--- src/rtl/fib_datapath.sv ---
// fib_datapath: 4-entry register file, adder/decrementer, zero test and result capture for the Fibonacci calculator
module fib_datapath #(
  parameter int WIDTH = 8
) (
  input  logic             CLK,
  input  logic             RST,
  input  logic [2:0]       opcode,
  input  logic [1:0]       operand1,
  input  logic [1:0]       operand2,
  input  logic             DONE,
  input  logic [WIDTH-1:0] DIN,
  output logic             ZERO_FLAG,
  output logic [WIDTH-1:0] RESULT,
  output logic             RESULT_VALID,
  output logic             OVF
);
  localparam logic [2:0] op_init = 3'b001;
  localparam logic [2:0] op_dec  = 3'b011;
  localparam logic [2:0] op_load = 3'b100;
  localparam logic [2:0] op_test = 3'b101;
  localparam logic [2:0] op_add  = 3'b110;
  localparam logic [2:0] op_mov  = 3'b111;
  logic [WIDTH-1:0] r [4];
  logic [WIDTH:0]   sum;
  logic [WIDTH-1:0] wdata;
  logic             we;
  logic             test;
  always_comb begin
    sum   = {1'b0, r[operand1]} + {1'b0, r[operand2]};
    wdata = opcode == op_init ? WIDTH'(1) :
            opcode == op_dec  ? r[operand1] - WIDTH'(1) :
            opcode == op_load ? DIN :
            opcode == op_add  ? sum[WIDTH-1:0] : r[operand2];
    we    = opcode inside {op_init, op_dec, op_load, op_add, op_mov};
  end
  assign test      = opcode == op_test;
  // Unregistered: the FSM branches on this in the same cycle as the TEST
  assign ZERO_FLAG = test && r[operand1] == '0;
  always_ff @(posedge CLK or posedge RST)
    if (RST) begin
      r            <= '{default: '0};
      RESULT       <= '0;
      RESULT_VALID <= 1'b0;
      OVF          <= 1'b0;
    end else begin
      if (we) r[operand1] <= wdata;
      if (opcode == op_load) begin
        OVF          <= 1'b0;
        RESULT_VALID <= 1'b0;
      end else if (opcode == op_add && sum[WIDTH]) OVF <= 1'b1;
      if (DONE && test) begin
        RESULT       <= r[operand1];
        RESULT_VALID <= 1'b1;
      end
    end
endmodule

--- config.mk ---
export PLATFORM = ihp-sg13g2
export DESIGN_NAME = fib_datapath
export DESIGN_NICKNAME = d
export VERILOG_FILES = /design/src/rtl/fib_datapath.sv
export SDC_FILE = /design/constraint.sdc
export NUM_CORES = 1
export LEC_CHECK = 0
export BUFFER_PORTS_ARGS = -buffer_cell sg13g2_buf_2
export CAP_MARGIN = 0
export CORE_ASPECT_RATIO = 1.4
export CORE_MARGIN = 25
export CORE_UTILIZATION = 49
export DETAILED_ROUTE_END_ITERATION = 7
export PLACE_DENSITY_LB_ADDON = 0.15
export REMOVE_ABC_BUFFERS = 1
export SLEW_MARGIN = 25
export SYNTH_ARGS = -nofsm -noshare
export SYNTH_HDL_FRONTEND = slang
export SYNTH_SLANG_ARGS = --single-unit
--- constraint.sdc ---
create_clock -name CLK -period 1.9 [get_ports CLK]
set_clock_uncertainty 0.1 [all_clocks]
set_input_delay 0.285 -clock CLK [delete_from_list [all_inputs] [get_ports CLK]]
set_output_delay 0.285 -clock CLK [all_outputs]
set_load 0.03 [all_outputs]
# Word-level counts from Yosys, hierarchy flattened

Index checks and enable logic that the tools add are counted.

Add/sub/neg operators: 2
Order comparisons: 3
Equality and inequality tests: 6
Mux-type cells: 17
Bitwise logic cells: 2
Reductions and logical operators: 8

Operators by type and width:

| operator                                                                     | count |
|---|---|
| 8-bit 2-to-1 mux                                                             | 9 |
| 8-bit binary-select mux with 2-bit select                                    | 2 |
| 32-bit bitwise mux                                                           | 1 |
| 8-bit demux with 2-bit select                                                | 1 |
| 3-bit equality test, second input constant                                   | 4 |
| 8-bit by 8-bit adder with 9-bit output                                       | 1 |
| 8-bit logical NOT                                                            | 1 |
| 8-bit by 1-bit subtractor with 8-bit output, second input constant           | 1 |
| 3-bit >= comparator, second input constant                                   | 2 |
| 2-bit inverter with 3-bit output                                             | 2 |
| 5-bit nonzero test                                                           | 1 |
| 1-bit logical AND                                                            | 4 |
| 1-bit 2-to-1 mux                                                             | 4 |
| 2-bit nonzero test                                                           | 2 |
| 3-bit by 1-bit equality test with 1-bit output, second input constant        | 1 |
| 3-bit by 2-bit equality test with 1-bit output, second input constant        | 1 |
| 3-bit by 1-bit less-than comparator with 1-bit output, second input constant | 1 |

Register bits: 42
Input port bits: 18
Output and inout bits: 11
Word-level logic and storage cells: 45

# Longest topological paths before layout

Gate-level depths: netlist (run 1).

Depth in word-level cells: 10
Mapped depth: 11
Depth with buffers taken out: 9

# Least setup slack after synthesis (run 1)

No wires, ideal clock.

Kind: input-to-output
Start: input port operand1[0]
End: output port ZERO_FLAG
Data arrival time: 1.586 ns
Data required time: 1.515 ns
Slack: -0.071 ns
Cell stages on the path: 6
Buffers on the path: 1
Cell sequence: buf_16 -> mux4_1 -> or4_1 -> nor3_2 -> inv_1 -> nor4_1

Word-level cells in the longest chain between the ends: 6

Ends and longest elaborated chain:

| what                                                   | RTL line | text |
|---|---|---|
| from (decl)                                            | 8        | `input logic [1:0] operand1,` |
| 2-bit inverter with 3-bit output (not written as such) | 38       | `assign ZERO_FLAG = test && r[operand1] == '0;` |
| 8-bit binary-select mux with 2-bit select              | 38       |  |
| 8-bit 2-to-1 mux (not written as such) (2 in a row)    | 38       |  |
| 8-bit logical NOT                                      | 38       |  |
| 1-bit logical AND                                      | 38       |  |
| to (decl)                                              | 12       | `output logic ZERO_FLAG,` |

No other way between the ends. The select of a mux whose other input is x is not followed.

# Final worst setup path (run 1)

Start: input port operand1[0]
End: register r[22] (netlist name)

Word-level cells in the longest chain between the ends: 10
Elaborated cells between the ends (all ways): 16
Those cells by class: add/sub (2); order compare (2); mux (10); bitwise (1); reduce/logical (1)

Ends and longest elaborated chain:

| what                                                     | RTL line   | text |
|---|---|---|
| 2-bit inverter with 3-bit output (not written as such) * | 29, 31, 46 |  |
| 8-bit binary-select mux with 2-bit select                | 29, 31     |  |
| 8-bit 2-to-1 mux (not written as such) (2 in a row)      | 29, 31     |  |
| 8-bit by 8-bit adder with 9-bit output                   | 29         | `sum = {1'b0, r[operand1]} + {1'b0, r[operand2]};` |
| 8-bit 2-to-1 mux                                         | 33         | `opcode == op_add ? sum[WIDTH-1:0] : r[operand2];` |
| 8-bit 2-to-1 mux                                         | 32         | `opcode == op_load ? DIN :` |
| 8-bit 2-to-1 mux                                         | 31         | `opcode == op_dec ? r[operand1] - WIDTH'(1) :` |
| 8-bit 2-to-1 mux                                         | 30         | `wdata = opcode == op_init ? WIDTH'(1) :` |
| 32-bit bitwise mux *                                     | 46         | `if (we) r[operand1] <= wdata;` |
| to (signal, indexed assignment)                          | 46         |  |
| to (decl)                                                | 23         | `logic [WIDTH-1:0] r [4];` |

Every way passes the cells marked *; elsewhere a longest branch is shown, timed or not. The select of a mux whose other input is x is not followed.
A chain may end at the register's enable or synchronous reset.

==> metrics.md, run 1 <==
| Metric | Value |
|---|---|
| Status | `complete, no violations` |
| Commonest non-fill, non-tap cell in the layout | `buf_1` |
| GRT Total Usage | `6.35%` |
| Vias/cell | `6.40` |
| Synth Register Bits | `42` |
| Critical Path Start Type | `input pin` |
| Fin cells | `397` |
| Post-Place Cells | `376` |
| Diodes inserted | `0` |
| Ys Warns | `1` |
| Largest net degree at the start of global routing | `9` |
| Hold Crit Class | `input pin to flop` |
| Clock slew at reported path FFs | `50 ps` |
| Max-fanout violation count | `0` |
| Cts hold-fix bufs | `0` |
| Slew Viols, Final | `0` |
| Total CTS buffers | `9` |
| Die height | `170 um` |
| CP Data Required Time | `1910 ps` |
| Worst Path Max Fanout | `4` |
| CTS Sinks | `42` |
| Seq/Total Area, Yosys | `40.8%` |
| Worst-Margin Slew | `256 ps` |
| Vias in the first global route | `2,508` |
| Routed WL | `10,300 um` |
| Util after Layout | `59.2%` |
| Pleak | `0.288 uW` |
| Row Count | `31` |
| Largest cells by area after synthesis | `dfrbpq_1 41%, mux4_1 12%, o21ai_1 7.2%, nand2_1 6.3%, mux2_1 5.0%` |
| Via Count | `2,541` |
| Area leader, netlist | `dfrbpq_1` |
| H-tree Lvls | `3` |
| Final setup viols | `0` |
| Final hold viol count | `0` |
| # port buffers | `28` |
| Initial Util | `50.7%` |
| Synthesized area per cell | `16.9 um^2` |
| CTS tree | `built` |
| Top cell type's share of synthesized area | `40.8%` |
| Rel. slew slack | `89.8%` |
| Clock Tree Buf Depth | `2` |
| Post-route antenna net violation count | `0` |
| Clock insertion delay at the later pin of the skew report | `220 ps` |
| Initial antenna violation count | `0` |
| P&R area growth vs syn | `16.8%` |
| # Max-Cap Violations | `0` |
| Peak supply drop | `7.70 mV` |
| HPWL after DPL | `8340 um` |
| # fillers | `527` |
| Die Width | `136 um` |
| Average wire per standard cell | `25.9 um` |
| Critical Path AT | `1870 ps` |
| I/O pin count | `29` |
| 1st-iter DRT viols | `146` |
| Detailed-route DRC error count | `0` |
| Most frequent cells in the layout | `60 x buf_1, 44 x nand2_1, 40 x o21ai_1` |
| Netlist cell types | `33` |
| Share of layout cells above drive strength 1 | `14.9%` |
| Critical path capture point type | `flop` |
| Critical setup path kind | `input pin to flop` |
| Num tapcells | `0` |
| Synthesized area | `0.00504 mm^2` |
| Grt ovf | `0` |
| Global-route wire length before repair | `16,200 um` |
| Power Dens Cells | `590 mW/mm^2` |
| Fmax | `537 MHz` |
| Root Driver | `buf_4` |
| Cells after Synth | `298` |
| First-pass detailed-route iteration total | `4` |
| Die area | `0.0231 mm^2` |
| Core footprint | `0.00996 mm^2` |
| Routability congestion estimate | `0.499` |
| Fin nets | `411` |
| Ys flop type | `dfrbpq_1` |
| RSZ-0062 raised after global routing | `yes` |
| Final min period | `1860 ps` |
| Final worst path period share | `97.9%` |
sequential cells by signal, summed over array words and instances (netlist names):
name,count
RESULT_VALID,1
RESULT,8
OVF,1
r,32
critical path, cell delays in order:
cell and delay [ps]:
buf_4 100, buf_8 80, mux4_1 230, or4_1 260, nor3_2 120, buf_2 110, xor2_1 60, o21ai_1 180
or3_1 130, and4_2 220, o21ai_1 90
metal layers:
metal	part of all wire, %	wire, um	GRT usage [%]	vias up
Metal5	0	0	0	-
Metal4	2.7	281	0	0
Metal3	39	3980	8.97	62
Metal2	59	6020	17.3	1162
Metal1	-	-	-	1317
through the flow:
stage	hold WS (ps)	total power [uW]	TNS (ps)	area [um^2]	worst slack (ps)
detailed placement	177	3050	-3180	5630	-161
finish	147	3470	0	5890	39.4
global route	129	3680	-231	5890	-44.2
floorplan	172	2600	0	4860	4.35
CTS	137	3450	0	5800	7.93
global placement	173	3020	-2340	5630	-153
worst paths after layout:
check	startpoint	cells after the start	endpoint	slack, ps
worst max-delay path	operand1[0]	11	r[22]	40
min in group asynchronous	RST	2	OVF	330
worst max register to register	r[10]	9	r[22]	80
max in group asynchronous	RST	3	RESULT[0]	1060
worst min register to register	RESULT_VALID	2	RESULT_VALID	190
worst min-delay path	DONE	3	RESULT_VALID	150
area by class of cell:
type	instances	area, um^2	area share [%]
clock inverter	6	32.7	0.555
multi-input combinational	228	2760	46.8
inverter	10	54.4	0.924
clock buffer	9	131	2.22
sequential	42	2060	35.0
timing repair buffer	102	853	14.5
where the power goes:
group,total [uW],internal (uW),switching (uW)
clock network,398,184,214
registers,1790,1640,140
logic,1290,617,675
total,3470,2450,1030
cells by family after synthesis:
logic type	after synthesis	synth area share [%]
xor+xnor	13	3.74
flops	42	40.8
mux	31	17.5
buf+inv	28	4.82
compound gates	73	14.4
simple gates	111	18.7
timing repair:
item                                    4_1_cts  5_1_grt
endpoints found under the hold margin         0        0
resized for setup                             1       10
setup buffers                                 1        5
endpoints found under the setup margin        1       22
pin swaps                                     1        8
cell usage after synthesis, types with 3 or more instances:
master    count
xnor2_1       6
nor2_1       15
a221oi_1      6
a21oi_1      14
and2_1        3
nor2b_1      11
nor3_1        3
buf_1        14
mux2_1       14
inv_1        10
nand2b_1      6
or2_1         6
dfrbpq_1     42
o21ai_1      40
xor2_1        7
nand3_1      11
and3_1        3
a22oi_1       9
mux4_1       16
nand2_1      44
a21o_1        4
(Power assumes the default switching activity.)
==> inputs of run 2 (changes only) <==
- SLEW_MARGIN: 25 -> 20
- clock period: 1.9 -> 2.1 ns (I/O delays scaled with it)
==> run 2 against run 1 <==
  * Routed wire length is 4.3% lower
  * Utilization is 2.7 points lower
  * Setup slack improved by 87 ps
  * Critical path depth is 3 lower
  * Flip-flop and latch count unchanged
  * Critical path type is now input pin to primary output
  * Critical endpoint is now ZERO_FLAG
  * Largest power group unchanged
==> metrics.md, run 2 (synthesis results as in run 1) <==
| Metric | Value |
|---|---|
| Critical setup path kind | `input pin to primary output` |
| Grt Metal2 use | `16.7%` |
| Status | `complete, no violations` |
| Rel. slew slack | `83.5%` |
| Place WS | `2.39 ps` |
| # fillers | `571` |
| Diodes inserted | `0` |
| Critical path capture point type | `primary output` |
| Critical Path AT | `1560 ps` |
| P&R area growth vs syn | `11.4%` |
| CP Data Required Time | `1680 ps` |
| FF-to-FF path depth | `10` |
| RSZ-0062 raised after global routing | `no` |
| Post-route antenna net violation count | `0` |
| Buf/Inv on CP | `4` |
| Via Count | `2,393` |
| Clock insertion delay at the later pin of the skew report | `230 ps` |
| Fin nets | `381` |
| Final worst path period share | `94.0%` |
| CTS tree | `built` |
| Peak supply drop | `3.44 mV` |
| Fmax | `507 MHz` |
| Worst hold margin | `175 ps` |
| Design Power | `3040 uW` |
| Final hold viol count | `0` |
| CTS Sinks | `42` |
| Final setup viols | `0` |
| Initial Util | `50.7%` |
| Setup TNS | `0 ps` |
| Die area | `0.0231 mm^2` |
| Post-CTS Setup Repair Bufs | `0` |
| Root Driver | `buf_4` |
| Max-fanout violation count | `0` |
| Power Dens Cells | `541 mW/mm^2` |
| Hold Crit Class | `input pin to flop` |
| Total CTS buffers | `9` |
| Most frequent cells in the layout | `44 x nand2_1, 42 x dfrbpq_1, 40 x o21ai_1` |
| Routability congestion estimate | `0.499` |
| Cts hold-fix bufs | `0` |
| Largest net degree at the start of global routing | `9` |
| Slowest CP cell | `mux4_1` |
| Largest registers | `r (32), RESULT (8)` |
| Vias/cell | `6.52` |
| CP top delay family | `simple AND/OR/NAND/NOR gates` |
| CP peak stage delay | `290 ps` |
| Vias in the first global route | `2,446` |
| Slew Viols, Final | `0` |
| Hold Crit Depth | `3` |
| Crit path depth | `8` |
| Global-route wire length before repair | `15,700 um` |
| I/O pin count | `29` |
| Max reg flops | `32` |
| Commonest non-fill, non-tap cell in the layout | `nand2_1` |
| Metal4 GRT Util | `0.220%` |
| Post-placement cell area | `0.00546 mm^2` |
| Gr busiest metal | `Metal2` |
| Core footprint | `0.00996 mm^2` |
| Crit-path cells | `buf_2 > mux4_1 > or4_1 > nor3_2 > buf_1 > inv_1 > nor4_1 > buf_2` |
| CP most frequent cell | `buf_2` |
| Initial antenna violation count | `0` |
| Num tapcells | `0` |
| HPWL after DPL | `7990 um` |
| Worst-Margin Slew | `413 ps` |
| Final min period | `1970 ps` |
| GRT Total Usage | `6.12%` |
| Die height | `170 um` |
| Average wire per standard cell | `26.8 um` |
| 1st-iter DRT viols | `164` |
| Worst Path Max Fanout | `3` |
| H-tree Lvls | `3` |
| First-pass detailed-route iteration total | `4` |
| Clock slew at reported path FFs | `40 ps` |
| Setup WS post-layout | `126 ps` |
| Clock Tree Buf Depth | `2` |
| Grt ovf | `0` |
| Detailed-route DRC error count | `0` |
| # Max-Cap Violations | `0` |
| Most flops, register | `r` |
| Post-cts resize count | `0` |
| Share of layout cells above drive strength 1 | `12.3%` |
| Metal3 Track Usage GR | `8.49%` |
| Pleak | `0.296 uW` |
| Row Count | `31` |
| Critical Path Start Type | `input pin` |
| Routed WL | `9840 um` |
| # port buffers | `28` |
| Die Width | `136 um` |
| Design area | `0.00562 mm^2` |
==> run 2: final timing paths <==
path / endpoint / slack [ps] / from
setup / recovery: ZERO_FLAG / 130 / operand1[0]
hold / removal: RESULT_VALID / 180 / DONE
setup reg to reg: r[4] / 260 / r[9]
hold reg to reg: RESULT_VALID / 190 / RESULT_VALID
max in group asynchronous: r[16] / 1140 / RST
min in group asynchronous: r[6] / 210 / RST
==> run 2: per-layer routing <==
metal	up-vias	wire length, um
Metal1	1256	-
Metal2	1067	5620
Metal3	70	3760
Metal4	0	464
Metal5	-	0
==> run 2: cell type report <==
type                    count  area [um^2]  share of cell area (%)
flip-flops and latches     42         2060                    36.6
clock buffers               9          131                    2.32
repair buffers             72          602                    10.7
clock inverters             6         32.7                   0.581
inverters                  10         54.4                   0.968
multi-input cells         228         2740                    48.8
==> run 2: through the flow <==
step | instances | util (%)
CTS | 367 | 56.5
global route | 367 | 56.5
floorplan | 280 | -
global placement | 352 | 54.8
detailed placement | 352 | 54.8
finish | 367 | 56.5
==> run 2: worst register-to-register path: cells and delay by family (launching register included) <==
family / cells / stage delay, ps
buffers and inverters: 1 / 160
flip-flops: 1 / 200
AO/OA/AOI/OAI: 3 / 450
multiplexers: 2 / 340
XOR/XNOR: 1 / 90
AND/OR/NAND/NOR: 3 / 360
==> run 2: where the power goes <==
group          switching, uW  total [uW]  internal [uW]
clock network            197         364            166
registers                126        1610           1480
logic                    572        1070            493
total                    895        3040           2140
==> inputs of run 3 (changes only) <==
- CORE_MARGIN: 25 -> 18
- PLACE_DENSITY: unset -> 0.74
- PLACE_DENSITY_LB_ADDON: 0.15 -> unset
==> run 3 against run 2 <==
  * Final cell count down 1.9%
  * Critical path type unchanged
  * Maximum frequency down 1.9%
  * Combinational power about the same
  * Setup slack worse by 39 ps
  * Die area down 18%
==> metrics.md, run 3 (synthesis results as in run 1) <==
| Metric | Value |
|---|---|
| Status | `complete, no violations` |
| I/O pin count | `29` |
| CP peak stage delay | `310 ps` |
| Vias in the first global route | `2,422` |
| Cts hold-fix bufs | `0` |
| HPWL after DPL | `7620 um` |
| Critical setup path kind | `input pin to primary output` |
| Critical path capture point type | `primary output` |
| Pleak | `0.303 uW` |
| Rel. slew slack | `86.1%` |
| Post-CTS Setup Repair Bufs | `0` |
| RSZ-0062 raised after global routing | `no` |
| Most flops, register | `r` |
| First-pass detailed-route iteration total | `4` |
| Vias/cell | `6.75` |
| Total CTS buffers | `9` |
| Crit-path cells | `buf_2 > mux4_1 > or4_1 > nor3_2 > inv_1 > nor4_1 > buf_2` |
| # fillers | `562` |
| Fin cells | `360` |
| Post-route antenna net violation count | `0` |
| Routed WL | `9440 um` |
| Critical Path AT | `1600 ps` |
| Clock slew at reported path FFs | `40 ps` |
| Slowest CP cell | `mux4_1` |
| Largest registers | `r (32), RESULT (8)` |
| Num tapcells | `0` |
| Util after Layout | `55.5%` |
| Worst-Margin Slew | `349 ps` |
| Final setup viols | `0` |
| Hold Crit Class | `input pin to flop` |
| Peak supply drop | `3.69 mV` |
| Worst hold margin | `174 ps` |
| Post-Place Cells | `345` |
| H-tree Lvls | `3` |
| Clock Tree Buf Depth | `2` |
| Slew Viols, Final | `0` |
| Final worst path period share | `95.9%` |
| Max-fanout violation count | `0` |
| Most frequent cells in the layout | `44 x nand2_1, 42 x dfrbpq_1, 40 x o21ai_1` |
| CP most frequent cell | `buf_2` |
| Die area | `0.0190 mm^2` |
| Diodes inserted | `0` |
| Die Width | `122 um` |
| Worst Path Max Fanout | `5` |
| Initial Util | `50.4%` |
| Fin nets | `374` |
| Power Dens Cells | `542 mW/mm^2` |
| Post-cts resize count | `0` |
| CP Data Required Time | `1680 ps` |
| Final min period | `2010 ps` |
| Setup TNS | `0 ps` |
| GRT Total Usage | `7.14%` |
| Grt ovf | `0` |
| Critical Path Start Type | `input pin` |
| # port buffers | `28` |
| Largest net degree at the start of global routing | `9` |
| 1st-iter DRT viols | `163` |
| Design Power | `3020 uW` |
| Final hold viol count | `0` |
| Max reg flops | `32` |
| Core footprint | `0.0100 mm^2` |
| Global-route wire length before repair | `15,300 um` |
| P&R area growth vs syn | `10.2%` |
| CTS tree | `built` |
| Fmax | `497 MHz` |
| Detailed-route DRC error count | `0` |
| Routability congestion estimate | `0.436` |
| Initial antenna violation count | `0` |
| Commonest non-fill, non-tap cell in the layout | `nand2_1` |
| Root Driver | `buf_4` |
| Die height | `156 um` |
| Via Count | `2,429` |
| Share of layout cells above drive strength 1 | `11.7%` |
| Average wire per standard cell | `26.2 um` |
| CTS Sinks | `42` |
| # Max-Cap Violations | `0` |
| Clock insertion delay at the later pin of the skew report | `230 ps` |
| Row Count | `31` |
-- run 3: per-stage QoR --
step | instance area (um^2) | setup WS [ps]
after CTS | 5560 | 92.9
after global routing | 5560 | 12.0
after floorplan | 4860 | 144
final | 5560 | 86.9
after detailed placement | 5400 | -30.5
after global placement | 5400 | 7.25
-- run 3: critical path: cells and delay by family --
kind | cells | cell delay, ps
buffers and inverters | 3 | 370
and+or+nand+nor | 3 | 620
muxes | 1 | 310
-- run 3: power by group --
group          switching, uW  total, uW  internal (uW)
logic                    573       1050            482
clock network            191        357            166
registers                119       1600           1480
total                    883       3020           2130
-- run 3: worst paths after layout --
| check | to | startpoint | slack [ps] | depth (start not counted) |
|---|---|---|---|---|
| hold reg to reg | RESULT_VALID | RESULT_VALID | 180 | 2 |
| setup / recovery | ZERO_FLAG | operand1[1] | 90 | 7 |
| setup reg to reg | r[23] | r[0] | 240 | 9 |
| max in group asynchronous | r[17] | RST | 1190 | 4 |
| hold / removal | RESULT_VALID | DONE | 170 | 3 |
| min in group asynchronous | r[29] | RST | 260 | 2 |
-- run 3: area by class of cell --
| cell class | count | area, um^2 | area share, % |
|---|---|---|---|
| clock buffers | 9 | 131 | 2.35 |
| clock inverters | 6 | 32.7 | 0.587 |
| repair buffers | 65 | 541 | 9.73 |
| inverters | 10 | 54.4 | 0.979 |
| flip-flops and latches | 42 | 2060 | 37.0 |
| multi-input cells | 228 | 2740 | 49.3 |
-- run 3: layer usage --
metal,routed length (um),global-route usage [%],part of all wire (%),vias to the layer above
Metal1,-,-,-,1241
Metal2,5420,20.0,57,1108
Metal3,3450,9.32,37,80
Metal4,564,0.388,6.0,0
Metal5,0,0,0,-
